This run uses the ASAP7 PDK with modified .lib files. The gates' delay, capacitance and power values were changed, so the results differ from those of the original ASAP7. The other PDK files (.lef, .gds, wire RC) are unchanged.

==> config.mk <==
export PLATFORM = asap7
export DESIGN_NAME = commutator_stream
export DESIGN_NICKNAME = d
export VERILOG_FILES = /design/src/rtl/commutator_stream.sv
export SDC_FILE = /design/constraint.sdc
export NUM_CORES = 2
export LEC_CHECK = 0
export BUFFER_PORTS_ARGS = -buffer_cell BUFx2_ASAP7_75t_R
export CORE_MARGIN = 2
export CORE_UTILIZATION = 65
export CORNER = TC
export CTS_CLUSTER_DIAMETER = 50
export DETAILED_ROUTE_END_ITERATION = 8
export PLACE_DENSITY = 0.95
export SLEW_MARGIN = 10
export SYNTH_ARGS = -nofsm -noshare
export SYNTH_HDL_FRONTEND = slang
export SYNTH_SLANG_ARGS = --single-unit
export TC_NLDM_LIB_FILES = /design/modified/asap7sc7p5t_AO_RVT_TT_nldm_211120.lib /design/modified/asap7sc7p5t_INVBUF_RVT_TT_nldm_220122.lib /design/modified/asap7sc7p5t_OA_RVT_TT_nldm_211120.lib /design/modified/asap7sc7p5t_SIMPLE_RVT_TT_nldm_211120.lib /design/modified/asap7sc7p5t_SEQ_RVT_TT_nldm_220123.lib
==> constraint.sdc <==
# times in ps, capacitances in fF
create_clock -name i_clk -period 688 [get_ports i_clk]
set_input_delay 68.8 -clock i_clk [delete_from_list [all_inputs] [get_ports i_clk]]
set_output_delay 68.8 -clock i_clk [all_outputs]
set_load 1 [all_outputs]
==> src/rtl/commutator_stream.sv <==
// Output commutator for the polyphase interpolator: takes a parallel frame of N
// signed samples and serialises it CW or CCW with a start-phase rotation.
module commutator_stream #(
  parameter int gp_idata_width = 26,
  parameter int gp_nr_channels = 32,
  parameter int gp_phase       = 0
) (
  input  logic                                     i_clk,
  input  logic                                     i_rst,
  input  logic                                     i_ena,
  input  logic                                     i_ccw,
  input  logic                                     i_valid,
  input  logic [gp_nr_channels*gp_idata_width-1:0] i_data,
  output logic                                     o_ready,
  output logic signed [gp_idata_width-1:0]         o_data,
  output logic                                     o_valid,
  output logic [$clog2(gp_nr_channels)-1:0]        o_chan,
  output logic                                     o_first,
  output logic                                     o_last,
  output logic                                     o_clk
);

  localparam int N  = gp_nr_channels;
  localparam int W  = gp_idata_width;
  localparam int CW = $clog2(N);
  localparam logic [CW-1:0] PH    = CW'(gp_phase);
  localparam logic [CW-1:0] LASTC = CW'(N - 1);

  typedef enum logic {IDLE, RUN} state_t;

  logic signed [W-1:0] frame_in [N];
  logic signed [W-1:0] hold_p0  [N];
  logic                hold_ccw_p0;
  logic                hold_full_p0;

  logic signed [W-1:0] act_p1 [N];
  logic                act_ccw_p1;
  state_t              state_p1;
  logic [CW-1:0]       cnt_p1;
  logic [CW-1:0]       idx_p1;
  logic [CW-1:0]       ch_p1;

  logic signed [W-1:0] data_p2;
  logic                vld_p2;
  logic [CW-1:0]       chan_p2;
  logic                first_p2;
  logic                last_p2;
  logic                clk_p2;

  always_comb begin
    for (int k = 0; k < N; k++) begin
      frame_in[k] = $signed(i_data[k*W +: W]);
    end
  end

  // idx is a wrap counter preloaded with the phase, so it is already (cnt+phase) mod N
  assign ch_p1   = act_ccw_p1 ? idx_p1 : (LASTC - idx_p1);
  assign o_ready = !hold_full_p0 && i_ena && !i_rst;

  always_ff @(posedge i_clk) begin
    if (i_rst) begin
      for (int k = 0; k < N; k++) begin
        hold_p0[k] <= '0;
        act_p1[k]  <= '0;
      end
      hold_ccw_p0  <= 1'b0;
      hold_full_p0 <= 1'b0;
      act_ccw_p1   <= 1'b0;
      state_p1     <= IDLE;
      cnt_p1       <= '0;
      idx_p1       <= '0;
      data_p2      <= '0;
      vld_p2       <= 1'b0;
      chan_p2      <= '0;
      first_p2     <= 1'b0;
      last_p2      <= 1'b0;
      clk_p2       <= 1'b0;
    end else if (i_ena) begin
      // stage p0: hold register capture
      if (i_valid && !hold_full_p0) begin
        hold_p0      <= frame_in;
        hold_ccw_p0  <= i_ccw;
        hold_full_p0 <= 1'b1;
      end
      clk_p2 <= last_p2;
      // stage p1 -> p2: active frame sequencing and registered outputs
      case (state_p1)
        IDLE: begin
          vld_p2   <= 1'b0;
          data_p2  <= '0;
          chan_p2  <= '0;
          first_p2 <= 1'b0;
          last_p2  <= 1'b0;
          if (hold_full_p0) begin
            act_p1       <= hold_p0;
            act_ccw_p1   <= hold_ccw_p0;
            hold_full_p0 <= 1'b0;
            cnt_p1       <= '0;
            idx_p1       <= PH;
            state_p1     <= RUN;
          end
        end
        RUN: begin
          vld_p2   <= 1'b1;
          data_p2  <= act_p1[ch_p1];
          chan_p2  <= ch_p1;
          first_p2 <= (cnt_p1 == '0);
          last_p2  <= (cnt_p1 == LASTC);
          if (cnt_p1 == LASTC) begin
            if (hold_full_p0) begin
              act_p1       <= hold_p0;
              act_ccw_p1   <= hold_ccw_p0;
              hold_full_p0 <= 1'b0;
              cnt_p1       <= '0;
              idx_p1       <= PH;
            end else begin
              state_p1 <= IDLE;
            end
          end else begin
            cnt_p1 <= cnt_p1 + 1'b1;
            idx_p1 <= (idx_p1 == LASTC) ? '0 : idx_p1 + 1'b1;
          end
        end
        default: state_p1 <= IDLE;
      endcase
    end
  end

  assign o_data  = data_p2;
  assign o_valid = vld_p2;
  assign o_chan  = chan_p2;
  assign o_first = first_p2;
  assign o_last  = last_p2;
  assign o_clk   = clk_p2;

endmodule

==> asap7_excerpts/config.mk <==
# Excerpt of asap7/config.mk
# A value set with ?= is a default, which the design's own settings replace.
export DONT_USE_CELLS          = *x1p*_ASAP7* *xp*_ASAP7*
export DONT_USE_CELLS          += SDF* ICG*
export PLACE_DENSITY ?= 0.60
export MIN_ROUTING_LAYER       ?= M2
export MIN_CLK_ROUTING_LAYER   ?= M4
export MAX_ROUTING_LAYER       ?= M7
==> asap7_excerpts/tech.lef <==
# Excerpt of asap7/lef/asap7_tech_1x_201209.lef
LAYER M2
  TYPE ROUTING ;
  DIRECTION HORIZONTAL ;
  WIDTH 0.018 ;
  PITCH 0.045 0.036 ;
END M2
LAYER M3
  TYPE ROUTING ;
  DIRECTION VERTICAL ;
  PITCH 0.036 ;
  WIDTH 0.018 ;
END M3
LAYER M4
  TYPE ROUTING ;
  DIRECTION HORIZONTAL ;
  PITCH 0.048 ;
  WIDTH 0.024 ;
END M4
LAYER M5
  TYPE ROUTING ;
  DIRECTION VERTICAL ;
  PITCH 0.048 ;
  WIDTH 0.024 ;
END M5
LAYER M6
  TYPE ROUTING ;
  DIRECTION HORIZONTAL ;
  PITCH 0.064 ;
  WIDTH 0.032 ;
END M6
LAYER M7
  TYPE ROUTING ;
  DIRECTION VERTICAL ;
  PITCH 0.064 ;
  WIDTH 0.032 ;
  TYPE ROUTING ;
  DIRECTION VERTICAL ;
END M7
# Excerpt of asap7/lef/asap7sc7p5t_28_R_1x_220121a.lef
SITE asap7sc7p5t
  CLASS CORE ;
  SIZE 0.054 BY 0.270 ;
END asap7sc7p5t
==> asap7_excerpts/setRC.tcl <==
# Excerpt of asap7/setRC.tcl
# kohm/um and fF/um, for estimates until the routed wires are extracted.
set_layer_rc -layer M2 -resistance 4.62311E-02 -capacitance 1.84542E-01
set_layer_rc -layer M3 -resistance 3.63251E-02 -capacitance 1.53955E-01
set_layer_rc -layer M4 -resistance 2.03083E-02 -capacitance 1.89434E-01
set_layer_rc -layer M5 -resistance 1.93005E-02 -capacitance 1.71593E-01
set_layer_rc -layer M6 -resistance 1.18619E-02 -capacitance 1.76146E-01
set_layer_rc -layer M7 -resistance 1.25311E-02 -capacitance 1.47030E-01
set_wire_rc -signal -resistance 3.23151E-02 -capacitance 1.73323E-01
set_wire_rc -clock -resistance 5.13971E-02 -capacitance 1.44549E-01
==> asap7_excerpts/modified/cells.lib <==
/* Modified .lib (not the original ASAP7 values) */
/* An excerpt, not the whole library; the values are the modified ones that the flow read. Cells:
   for some kinds of gate, the type with the most total area after synthesis. It also covers part of
   the worst setup path after layout. Some of that path's arcs have their delay table, with only the
   index points near the path's slews and loads. Where several tables fit an arc's edges, the
   slowest sets its delay; tables that set no delay on this path are left out. Further tables are
   examples, with their first few index points only. All files have the units and conditions of the
   first. Other cells, attributes and tables are omitted. */
/* /design/modified/asap7sc7p5t_AO_RVT_TT_nldm_211120.lib (modified) */
library (asap7sc7p5t_AO_RVT_TT_nldm_211120) {
  delay_model : table_lookup;
  capacitive_load_unit (1,ff);
  leakage_power_unit : "1pW";
  time_unit : "1ps";
  voltage_unit : "1V";
  input_threshold_pct_fall : 50;
  input_threshold_pct_rise : 50;
  nom_voltage : 0.7;
  output_threshold_pct_fall : 50;
  output_threshold_pct_rise : 50;
  slew_lower_threshold_pct_fall : 10;
  slew_lower_threshold_pct_rise : 10;
  slew_upper_threshold_pct_fall : 90;
  slew_upper_threshold_pct_rise : 90;
  lu_table_template (delay_template_7x7_x1) {
    variable_1 : input_net_transition;
    variable_2 : total_output_net_capacitance;
  }
  cell (AO21x1_ASAP7_75t_R) {
    area : 0.08748;
    leakage_power () {
      value : 198.986;
    }
    pin (Y) {
      direction : output;
      function : "(A1 * A2) + (B)";
      timing () {
        related_pin : "A2";
        timing_sense : positive_unate;
        timing_type : combinational;
        cell_fall (delay_template_7x7_x1) {
          index_1 ("10, 20, 40");
          index_2 ("0.72, 1.44, 2.88");
          values ( \
            "27.4332, 31.5104, 38.4305", \
            "31.5071, 35.573, 42.6167", \
            "38.1727, 42.4132, 49.702" \
          );
        }
      }
    }
    pin (A1) {
      direction : input;
      capacitance : 0.500422;
      rise_capacitance : 0.500422;
      fall_capacitance : 0.492731;
    }
    pin (A2) {
      direction : input;
      capacitance : 0.513018;
      rise_capacitance : 0.513018;
      fall_capacitance : 0.512649;
    }
    pin (B) {
      direction : input;
      capacitance : 0.513663;
      rise_capacitance : 0.508059;
      fall_capacitance : 0.513663;
    }
  }
}
/* /design/modified/asap7sc7p5t_INVBUF_RVT_TT_nldm_220122.lib (modified) */
library (asap7sc7p5t_INVBUF_RVT_TT_nldm_211120) {
  lu_table_template (delay_template_7x7_x1) {
    variable_1 : input_net_transition;
    variable_2 : total_output_net_capacitance;
  }
  power_lut_template (power_template_7x7_x1) {
    variable_1 : input_transition_time;
    variable_2 : total_output_net_capacitance;
  }
  cell (BUFx2_ASAP7_75t_R) {
    area : 0.0729;
    leakage_power () {
      value : 147.34;
    }
    pin (Y) {
      direction : output;
      function : "A";
      internal_power () {
        related_pin : "A";
        rise_power (power_template_7x7_x1) {
          index_1 ("5, 10");
          index_2 ("1.44, 2.88, 5.76");
          values ( \
            "0.161627, 0.169357, 0.176336", \
            "0.158238, 0.165325, 0.173229" \
          );
        }
      }
    }
    pin (A) {
      direction : input;
      capacitance : 0.486194;
      rise_capacitance : 0.486194;
      fall_capacitance : 0.486149;
    }
  }
  cell (BUFx3_ASAP7_75t_R) {
    area : 0.08748;
    pin (Y) {
      direction : output;
      function : "A";
      timing () {
        related_pin : "A";
        timing_sense : positive_unate;
        timing_type : combinational;
        cell_fall (delay_template_7x7_x1) {
          index_1 ("160, 320");
          index_2 ("46.08, 92.16");
          values ( \
            "92.8547, 138.87", \
            "109.089, 154.773" \
          );
        }
      }
    }
    pin (A) {
      direction : input;
      capacitance : 0.572927;
      rise_capacitance : 0.572927;
      fall_capacitance : 0.572905;
    }
  }
  cell (INVx1_ASAP7_75t_R) {
    area : 0.04374;
    leakage_power () {
      value : 96.1785;
    }
    pin (Y) {
      direction : output;
      function : "!A";
      timing () {
        related_pin : "A";
        timing_sense : negative_unate;
        timing_type : combinational;
        cell_rise (delay_template_7x7_x1) {
          index_1 ("5, 10");
          index_2 ("0.72, 1.44, 2.88");
          values ( \
            "7.32158, 10.4317, 16.51", \
            "9.22132, 12.3129, 18.3517" \
          );
        }
      }
    }
    pin (A) {
      direction : input;
      capacitance : 0.415352;
      rise_capacitance : 0.415352;
      fall_capacitance : 0.415163;
    }
  }
}
/* /design/modified/asap7sc7p5t_OA_RVT_TT_nldm_211120.lib (modified) */
library (asap7sc7p5t_OA_RVT_TT_nldm_211120) {
  lu_table_template (delay_template_7x7_x1) {
    variable_1 : input_net_transition;
    variable_2 : total_output_net_capacitance;
  }
  power_lut_template (power_template_7x7_x1) {
    variable_1 : input_transition_time;
    variable_2 : total_output_net_capacitance;
  }
  cell (OA211x2_ASAP7_75t_R) {
    area : 0.11664;
    leakage_power () {
      value : 204.395;
    }
    pin (Y) {
      direction : output;
      function : "(A1 * B * C) + (A2 * B * C)";
      internal_power () {
        related_pin : "C";
        when : "(!A1 * A2 * B)";
        rise_power (power_template_7x7_x1) {
          index_1 ("5, 10, 20");
          index_2 ("1.44, 2.88");
          values ( \
            "0.207994, 0.214826", \
            "0.205816, 0.212802", \
            "0.204264, 0.210714" \
          );
        }
      }
    }
    pin (A1) {
      direction : input;
      capacitance : 0.385593;
      rise_capacitance : 0.381667;
      fall_capacitance : 0.385593;
    }
    pin (A2) {
      direction : input;
      capacitance : 0.408357;
      rise_capacitance : 0.408154;
      fall_capacitance : 0.408357;
    }
    pin (B) {
      direction : input;
      capacitance : 0.311111;
      rise_capacitance : 0.311111;
      fall_capacitance : 0.306164;
    }
    pin (C) {
      direction : input;
      capacitance : 0.319519;
      rise_capacitance : 0.319519;
      fall_capacitance : 0.312726;
    }
  }
  cell (OA222x2_ASAP7_75t_R) {
    area : 0.17496;
    pin (Y) {
      direction : output;
      function : "(A1 * B1 * C1) + (A1 * B1 * C2) + (A1 * B2 * C1) + (A1 * B2 * C2) + (A2 * B1 * C1) + (A2 * B1 * C2) + (A2 * B2 * C1) + (A2 * B2 * C2)";
      timing () {
        related_pin : "B2";
        timing_sense : positive_unate;
        timing_type : combinational;
        when : "(!A1 * A2 * !B1 * !C1 * C2)";
        cell_fall (delay_template_7x7_x1) {
          index_1 ("5, 10, 20");
          index_2 ("1.44, 2.88");
          values ( \
            "25.7429, 29.2205", \
            "26.891, 30.3681", \
            "29.1022, 32.5778" \
          );
        }
      }
    }
    pin (A1) {
      direction : input;
      capacitance : 0.465366;
      rise_capacitance : 0.465273;
      fall_capacitance : 0.465366;
    }
    pin (A2) {
      direction : input;
      capacitance : 0.43089;
      rise_capacitance : 0.425513;
      fall_capacitance : 0.43089;
    }
    pin (B1) {
      direction : input;
      capacitance : 0.430232;
      rise_capacitance : 0.430232;
      fall_capacitance : 0.425138;
    }
    pin (B2) {
      direction : input;
      capacitance : 0.39414;
      rise_capacitance : 0.393408;
      fall_capacitance : 0.39414;
    }
    pin (C1) {
      direction : input;
      capacitance : 0.433301;
      rise_capacitance : 0.433301;
      fall_capacitance : 0.42757;
    }
    pin (C2) {
      direction : input;
      capacitance : 0.406998;
      rise_capacitance : 0.406998;
      fall_capacitance : 0.406703;
    }
  }
}
/* /design/modified/asap7sc7p5t_SIMPLE_RVT_TT_nldm_211120.lib (modified) */
library (asap7sc7p5t_SIMPLE_RVT_TT_nldm_211120) {
  lu_table_template (delay_template_7x7_x1) {
    variable_1 : input_net_transition;
    variable_2 : total_output_net_capacitance;
  }
  cell (AND2x2_ASAP7_75t_R) {
    area : 0.08748;
    leakage_power () {
      value : 200.713;
    }
    pin (Y) {
      direction : output;
      function : "(A * B)";
      timing () {
        related_pin : "A";
        timing_sense : positive_unate;
        timing_type : combinational;
        cell_rise (delay_template_7x7_x1) {
          index_1 ("5, 10, 20");
          index_2 ("1.44, 2.88");
          values ( \
            "27.274, 32.3033", \
            "28.9741, 33.9883", \
            "32.2144, 37.2199" \
          );
        }
      }
    }
    pin (A) {
      direction : input;
      capacitance : 0.478493;
      rise_capacitance : 0.478493;
      fall_capacitance : 0.465402;
    }
    pin (B) {
      direction : input;
      capacitance : 0.521059;
      rise_capacitance : 0.520765;
      fall_capacitance : 0.521059;
    }
  }
  cell (NAND2x1_ASAP7_75t_R) {
    area : 0.08748;
    leakage_power () {
      value : 80.2872;
    }
    pin (Y) {
      direction : output;
      function : "(!A) + (!B)";
      timing () {
        related_pin : "B";
        timing_sense : negative_unate;
        timing_type : combinational;
        cell_fall (delay_template_7x7_x1) {
          index_1 ("160, 320");
          index_2 ("11.52, 23.04, 46.08");
          values ( \
            "70.9148, 105.328, 161.968", \
            "93.396, 139.065, 207.806" \
          );
        }
      }
    }
    pin (A) {
      direction : input;
      capacitance : 0.881263;
      rise_capacitance : 0.881263;
      fall_capacitance : 0.849034;
    }
    pin (B) {
      direction : input;
      capacitance : 0.881395;
      rise_capacitance : 0.88007;
      fall_capacitance : 0.881395;
    }
  }
  cell (NOR2x1_ASAP7_75t_R) {
    area : 0.08748;
    leakage_power () {
      value : 100.117;
    }
    pin (Y) {
      direction : output;
      function : "(!A * !B)";
      timing () {
        related_pin : "A";
        timing_sense : negative_unate;
        timing_type : combinational;
        cell_rise (delay_template_7x7_x1) {
          index_1 ("5, 10");
          index_2 ("0.72, 1.44");
          values ( \
            "9.49606, 12.3667", \
            "11.0345, 13.9278" \
          );
        }
      }
    }
    pin (A) {
      direction : input;
      capacitance : 0.921251;
      rise_capacitance : 0.886644;
      fall_capacitance : 0.921251;
    }
    pin (B) {
      direction : input;
      capacitance : 0.935806;
      rise_capacitance : 0.935806;
      fall_capacitance : 0.933533;
    }
  }
  cell (OR3x1_ASAP7_75t_R) {
    area : 0.08748;
    leakage_power () {
      value : 189.67;
    }
    pin (Y) {
      direction : output;
      function : "(A) + (B) + (C)";
      timing () {
        related_pin : "B";
        timing_sense : positive_unate;
        timing_type : combinational;
        cell_fall (delay_template_7x7_x1) {
          index_1 ("10, 20");
          index_2 ("1.44, 2.88");
          values ( \
            "37.3012, 44.189", \
            "40.0817, 46.9656" \
          );
        }
      }
    }
    pin (A) {
      direction : input;
      capacitance : 0.520528;
      rise_capacitance : 0.520528;
      fall_capacitance : 0.518683;
    }
    pin (B) {
      direction : input;
      capacitance : 0.486695;
      rise_capacitance : 0.476734;
      fall_capacitance : 0.486695;
    }
    pin (C) {
      direction : input;
      capacitance : 0.486946;
      rise_capacitance : 0.476056;
      fall_capacitance : 0.486946;
    }
  }
  cell (XNOR2x2_ASAP7_75t_R) {
    area : 0.16038;
    leakage_power () {
      value : 350.075;
    }
    pin (Y) {
      direction : output;
      function : "(A * B) + (!A * !B)";
      timing () {
        related_pin : "A";
        timing_sense : positive_unate;
        timing_type : combinational;
        when : "B";
        cell_rise (delay_template_7x7_x1) {
          index_1 ("5, 10, 20");
          index_2 ("1.44, 2.88");
          values ( \
            "25.6957, 30.0322", \
            "27.0505, 31.3865", \
            "29.6885, 34.0101" \
          );
        }
      }
    }
    pin (A) {
      direction : input;
      capacitance : 0.826757;
      rise_capacitance : 0.823134;
      fall_capacitance : 0.826757;
    }
    pin (B) {
      direction : input;
      capacitance : 0.799296;
      rise_capacitance : 0.799296;
      fall_capacitance : 0.710404;
    }
  }
}
/* /design/modified/asap7sc7p5t_SEQ_RVT_TT_nldm_220123.lib (modified) */
library (asap7sc7p5t_SEQ_RVT_TT_nldm_220123) {
  lu_table_template (delay_template_7x7) {
    variable_1 : input_net_transition;
    variable_2 : total_output_net_capacitance;
  }
  power_lut_template (passive_power_template_7x1) {
    variable_1 : input_transition_time;
  }
  cell (DFFHQNx1_ASAP7_75t_R) {
    area : 0.2916;
    leakage_power () {
      value : 248.116;
    }
    pin (QN) {
      direction : output;
      function : "IQN";
      timing () {
        related_pin : "CLK";
        timing_sense : non_unate;
        timing_type : rising_edge;
        cell_rise (delay_template_7x7) {
          index_1 ("10, 20, 40");
          index_2 ("11.52, 23.04");
          values ( \
            "94.4337, 138.255", \
            "97.5629, 141.389", \
            "102.764, 146.575" \
          );
        }
      }
    }
    pin (CLK) {
      direction : input;
      capacitance : 0.346557;
      rise_capacitance : 0.346361;
      fall_capacitance : 0.346557;
      internal_power () {
        when : "(!D * !QN)";
        fall_power (passive_power_template_7x1) {
          index_1 ("5, 10");
          values ( \
            "0.52793, 0.524773" \
          );
        }
      }
    }
    pin (D) {
      direction : input;
      capacitance : 0.40794;
      rise_capacitance : 0.40794;
      fall_capacitance : 0.405665;
    }
    ff (IQN,IQNN) {
      clocked_on : "CLK";
      next_state : "!D";
    }
  }
}
(results with the modified .lib)
# Use of the excerpt's cells after synthesis
# synth_cell_usage
cell,n,area_um2
DFFHQNx1,1713,499.511
OA211x2,1709,199.338
BUFx2,2471,180.136
AO21x1,1080,94.478
NAND2x1,953,83.368
INVx1,877,38.360
AND2x2,249,21.783
OA222x2,120,20.995
OR3x1,100,8.748
BUFx3,30,2.624
NOR2x1,13,1.137
XNOR2x2,4,0.642
types not in the excerpt (20),514,58.291
all cells,9833,1209.411

# Worst setup path after layout, arc by arc
# With extracted wires. A load is pins plus wire; the timer also models wire resistance, so a delay can differ from the table's value at that load.
# layout_launch
kind,register to register
launch_clock_arrival_ps,91.9
# layout_arcs
cell,arc,edge_in_out,wire_delay_in_ps,input_slew_ps,output_load_fF,cell_delay_ps
DFFHQNx1,CLK->QN,rise->rise,0.0,13.1,19.52,124.2
NAND2x1,B->Y,rise->fall,1.8,179.6,27.17,107.1
BUFx3,A->Y,fall->fall,26.7,200.3,49.07,62.6
OA21x2,A2->Y,fall->fall,87.1,283.5,0.53,55.9
OA222x2,B2->Y,fall->fall,0.0,14.4,2.27,29.7
OR3x1,B->Y,fall->fall,0.6,15.8,2.62,44.3
AO21x1,A2->Y,fall->fall,0.7,31.6,2.15,42.9
AOI21x1,A1->Y,fall->rise,0.3,30.8,0.49,18.3
# layout_path_end
t_arrival_ps,694.0
required_ps,757.9
path_slack_ps,63.9

(results with the modified .lib)
==> key figures <==
Route
  • Average wire per cell in the routed design: 3.742 um
  • Routed length on M4: 6619 um
  • TritonRoute pass-1 iters: 8
  • Violation count after the first detailed-routing iteration: 4021
  • Routed length on M3: 16940 um
  • Routed M2 length: 9762 um
  • Number of DRC violations after detailed routing: 0
  • Via count: 89520
  • Residual antenna-violating net count after detailed routing: 0
  • Detailed-route wire length: 36390 um
  • Vias per cell: 9.207

CTS
  • Clock slew seen by the registers of the worst setup and hold paths: 24 ps
  • Number of buffers between clock root and the deepest sink: 3
  • TritonCTS clock tree: built
  • Clock Root Buffer: BUFx16f_ASAP7_75t_R
  • Num CTS Buffers: 87
  • Number of levels in the clock H-tree: 3
  • Post CTS Setup Buffer Count: 0
  • TritonCTS Sinks: 1713
  • Total of cells resized after clock tree synthesis: 0
  • Insertion delay of the later-clocked pin in the worst-skew pair: 99 ps

Final layout
  • Area growth from synthesis to final layout: 1.550%
  • Footprint of the multi-input gates: 488.6 sq um
  • Finished Core Util: 66.47%
  • Combined flip-flop and latch cell area: 499.5 sq um
  • Filler instances: 6755
  • Count of inserted antenna diode cells: 0
  • Layout net count: 10090
  • Share of final-layout standard cells stronger than drive strength 1: 47.60%

Power and ir drop
  • Net switching fraction of the power: 23.57%
  • Internal power: 4927 uW
  • Part of the power in combinational logic: 17.3%
  • Part of the total power dissipated in sequential elements: 47.3%
  • Static leakage: 1.399 uW
  • Power per standard cell area: 5251 nW/um^2
  • Clock network power share: 35.4%
  • Worst VDD drop: 3.896 mV
  • NetSw: 1520 uW

Timing
  • Summed negative setup slack over all endpoints: 0 ps
  • Minimum clock period: 624.1 ps
  • Rel. slew slack: -32.59%
  • Unrepaired setup endpoints after global routing: no
  • Final cycle utilization of the critical path: 90.72%
  • Final Skew: 12.65 ps
  • Hold Violations, Final: 0
  • Worst-margin pin slew: 424.3 ps
  • Timing-limited maximum frequency: 1.602 GHz
  • Final slew viol count: 235
  • Setup violators final: 0

Floorplan
  • Number of standard-cell rows in the floorplan: 159
  • Core area: 1848 sq um
  • Die area: 2222 sq um
  • Y dimension of the die: 47.14 um
  • X dimension of the die: 47.14 um
  • Initial core utilization: 65.46%
  • Number of primary I/O pins: 873

Placement
  • Final HPWL DP: 23990 um
  • Port Buffers: 872
  • GP Congestion: 0.6423

Worst setup path
  • Chain of cells forming the critical path: NAND2x1 > BUFx3 > OA21x2 > OA222x2 > OR3x1 > AO21x1 > AOI21x1
  • WS Path Type: reg2reg
  • Highest net fanout along the worst path: 66
  • Data arrival at the endpoint of the critical path: 694 ps
  • Slowest library cell on the worst path: DFFHQNx1_ASAP7_75t_R
  • CP peak stage delay: 124 ps
  • Endpoint class of the critical path: register
  • R2R setup slack: 64 ps
  • Worst path required time: 758 ps
  • Startpoint Class: register

Global route
  • All-layer global routing usage: 18.52%
  • Via count of the first global-routing pass: 78270
  • Pin count of the biggest net entering global routing: 256
  • First-pass GRT wire length: 50460 um
  • Overall overflow remaining after global route: 0

Synth
  • Number of flip-flops and latches in the synthesized netlist: 1713
  • Netlist cell types: 32
  • Post-synthesis cell area: 1209 sq um
  • Top-area cell type share of the netlist area: 41.30%
  • Portion of the post-synthesis area used by sequential elements: 41.30%
  • Syn_nets: 10670
  • Dominant cell type by area after synthesis: DFFHQNx1_ASAP7_75t_R
  • Average cell area after synthesis: 0.1230 sq um
  • Number of standard cells after synthesis: 9833
  • Synth area leaders: DFFHQNx1_ASAP7_75t_R (41%), OA211x2_ASAP7_75t_R (16%), BUFx2_ASAP7_75t_R (15%)
  • Warnings, synthesis: 1

Run status
  • Failing checks: slew limit
  • Status: complete, but fails checks

Flow run
  • Number of max-cap violations: 0

Hold path
  • Kind of path behind the tightest hold check: in2reg
==> path summary, 6_finish.rpt <==
| kind | cells past startpoint | end | start |
|---|---|---|---|
| worst min register to register | 2 | act_p1[695] | hold_p0[695] |
| worst max-delay path | 7 | o_data[14] | idx_p1[1] |
| worst max register to register | 7 | o_data[14] | idx_p1[1] |
| worst min-delay path | 3 | hold_p0[176] | i_data[670] |
==> repair_timing <==
| action | CTS | global route |
|---|---|---|
| endpoints found under the hold margin | 832 | 0 |
| endpoints found under the setup margin | 0 | 0 |
| hold buffers | 832 | 0 |
==> kinds of logic (layout without fill, tap and decap cells) <==
| kind of cell | count (synthesis) | after routing | synth area share [%] |
|---|---|---|---|
| buffers and inverters | 3380 | 2872 | 18.30 |
| AO/OA/AOI/OAI | 3377 | 3377 | 30.46 |
| flip-flops | 1713 | 1713 | 41.30 |
| AND/OR/NAND/NOR | 1355 | 1355 | 9.826 |
| XOR/XNOR | 8 | 8 | 0.1073 |
==> Yosys cell counts (all sizes together) <==
| master | instances |
|---|---|
| AND2 | 249 |
| AND3 | 15 |
| AND4 | 7 |
| AO21 | 1080 |
| AO22 | 38 |
| AO221 | 14 |
| AO32 | 8 |
| AOI21 | 45 |
| AOI211 | 2 |
| AOI22 | 1 |
| AOI221 | 1 |
| BUF | 2503 |
| DFFHQN | 1713 |
| INV | 877 |
| NAND2 | 953 |
| NOR2 | 13 |
| NOR3 | 1 |
| OA21 | 298 |
| OA211 | 1709 |
| OA22 | 53 |
| OA222 | 120 |
| OA31 | 6 |
| OAI21 | 2 |
| OR2 | 10 |
| OR3 | 100 |
| OR4 | 5 |
| OR5 | 2 |
| XNOR2 | 5 |
| XOR2 | 3 |
==> sequential cells by signal, indices dropped and copies added (netlist names) <==
signal	cells
act_ccw_p1	1
act_p1	832
cnt_p1	5
hold_ccw_p0	1
hold_full_p0	1
hold_p0	832
idx_p1	5
o_chan	5
o_clk	1
o_data	26
o_first	1
o_last	1
o_valid	1
state_p1	1
==> power by group through the flow <==
stage                     Clock (uW)  Sequential (uW)  Combinational (uW)
after global placement             0             3130                 975
after global routing            2340             3050                1140
after floorplan                    0             3100                 949
final                           2280             3050                1110
after detailed placement           0             3130                 985
after CTS                       2250             3050                1070
==> metrics by stage <==
stage	hold slack, ps	setup slack [ps]	total power [uW]	area, sq um	std cells
2_1_floorplan	58.51	336.4	4054	1209	9833
3_3_place_gp	60.48	158.9	4100	1116	8729
3_5_place_dp	61.71	149.0	4113	1116	8729
4_1_cts	0.6166	138.8	6372	1228	9721
5_1_grt	2.885	83.77	6528	1228	9723
6_report	10.55	63.88	6449	1228	9723
==> area by class of cell <==
type	instances	area share, %
Clock buffer	122	3.664
Clock inverter	38	0.4452
Inverter	877	3.127
Multi-Input combinational cell	4740	39.78
Sequential cell	1713	40.67
Tap cell	398	0.9450
Timing Repair Buffer	1835	11.37
==> critical path: cells and delay by family, from the launching register on <==
kind,cells,cell delay (ps)
AOI/OAI and AO/OA,4,147
buffers and inverters,1,63
DFF,1,124
and+or+nand+nor,2,151
==> layer usage <==
metal,share of wire [%],GRT usage [%],vias up
M1,-,-,30770
M2,27,36.69,46230
M3,47,36.45,10880
M4,18,8.927,1594
M5,8.1,8.962,50
M6,0.12,0.09053,10
M7,0.17,0.2788,-
==> layout by cell type (no fill, tap or decap), types with 71 or more instances in the layout <==
cell and instances:
OA21x2_ASAP7_75t_R 298, DFFHQNx1_ASAP7_75t_R 1712, INVx1_ASAP7_75t_R 887, OA222x2_ASAP7_75t_R 120
OA211x2_ASAP7_75t_R 1709, AO21x1_ASAP7_75t_R 1079, BUFx6f_ASAP7_75t_R 71, BUFx24_ASAP7_75t_R 82
AND2x2_ASAP7_75t_R 249, BUFx2_ASAP7_75t_R 1704, OR3x1_ASAP7_75t_R 100, NAND2x1_ASAP7_75t_R 953
No activity file was read; power rests on OpenSTA's default activity.
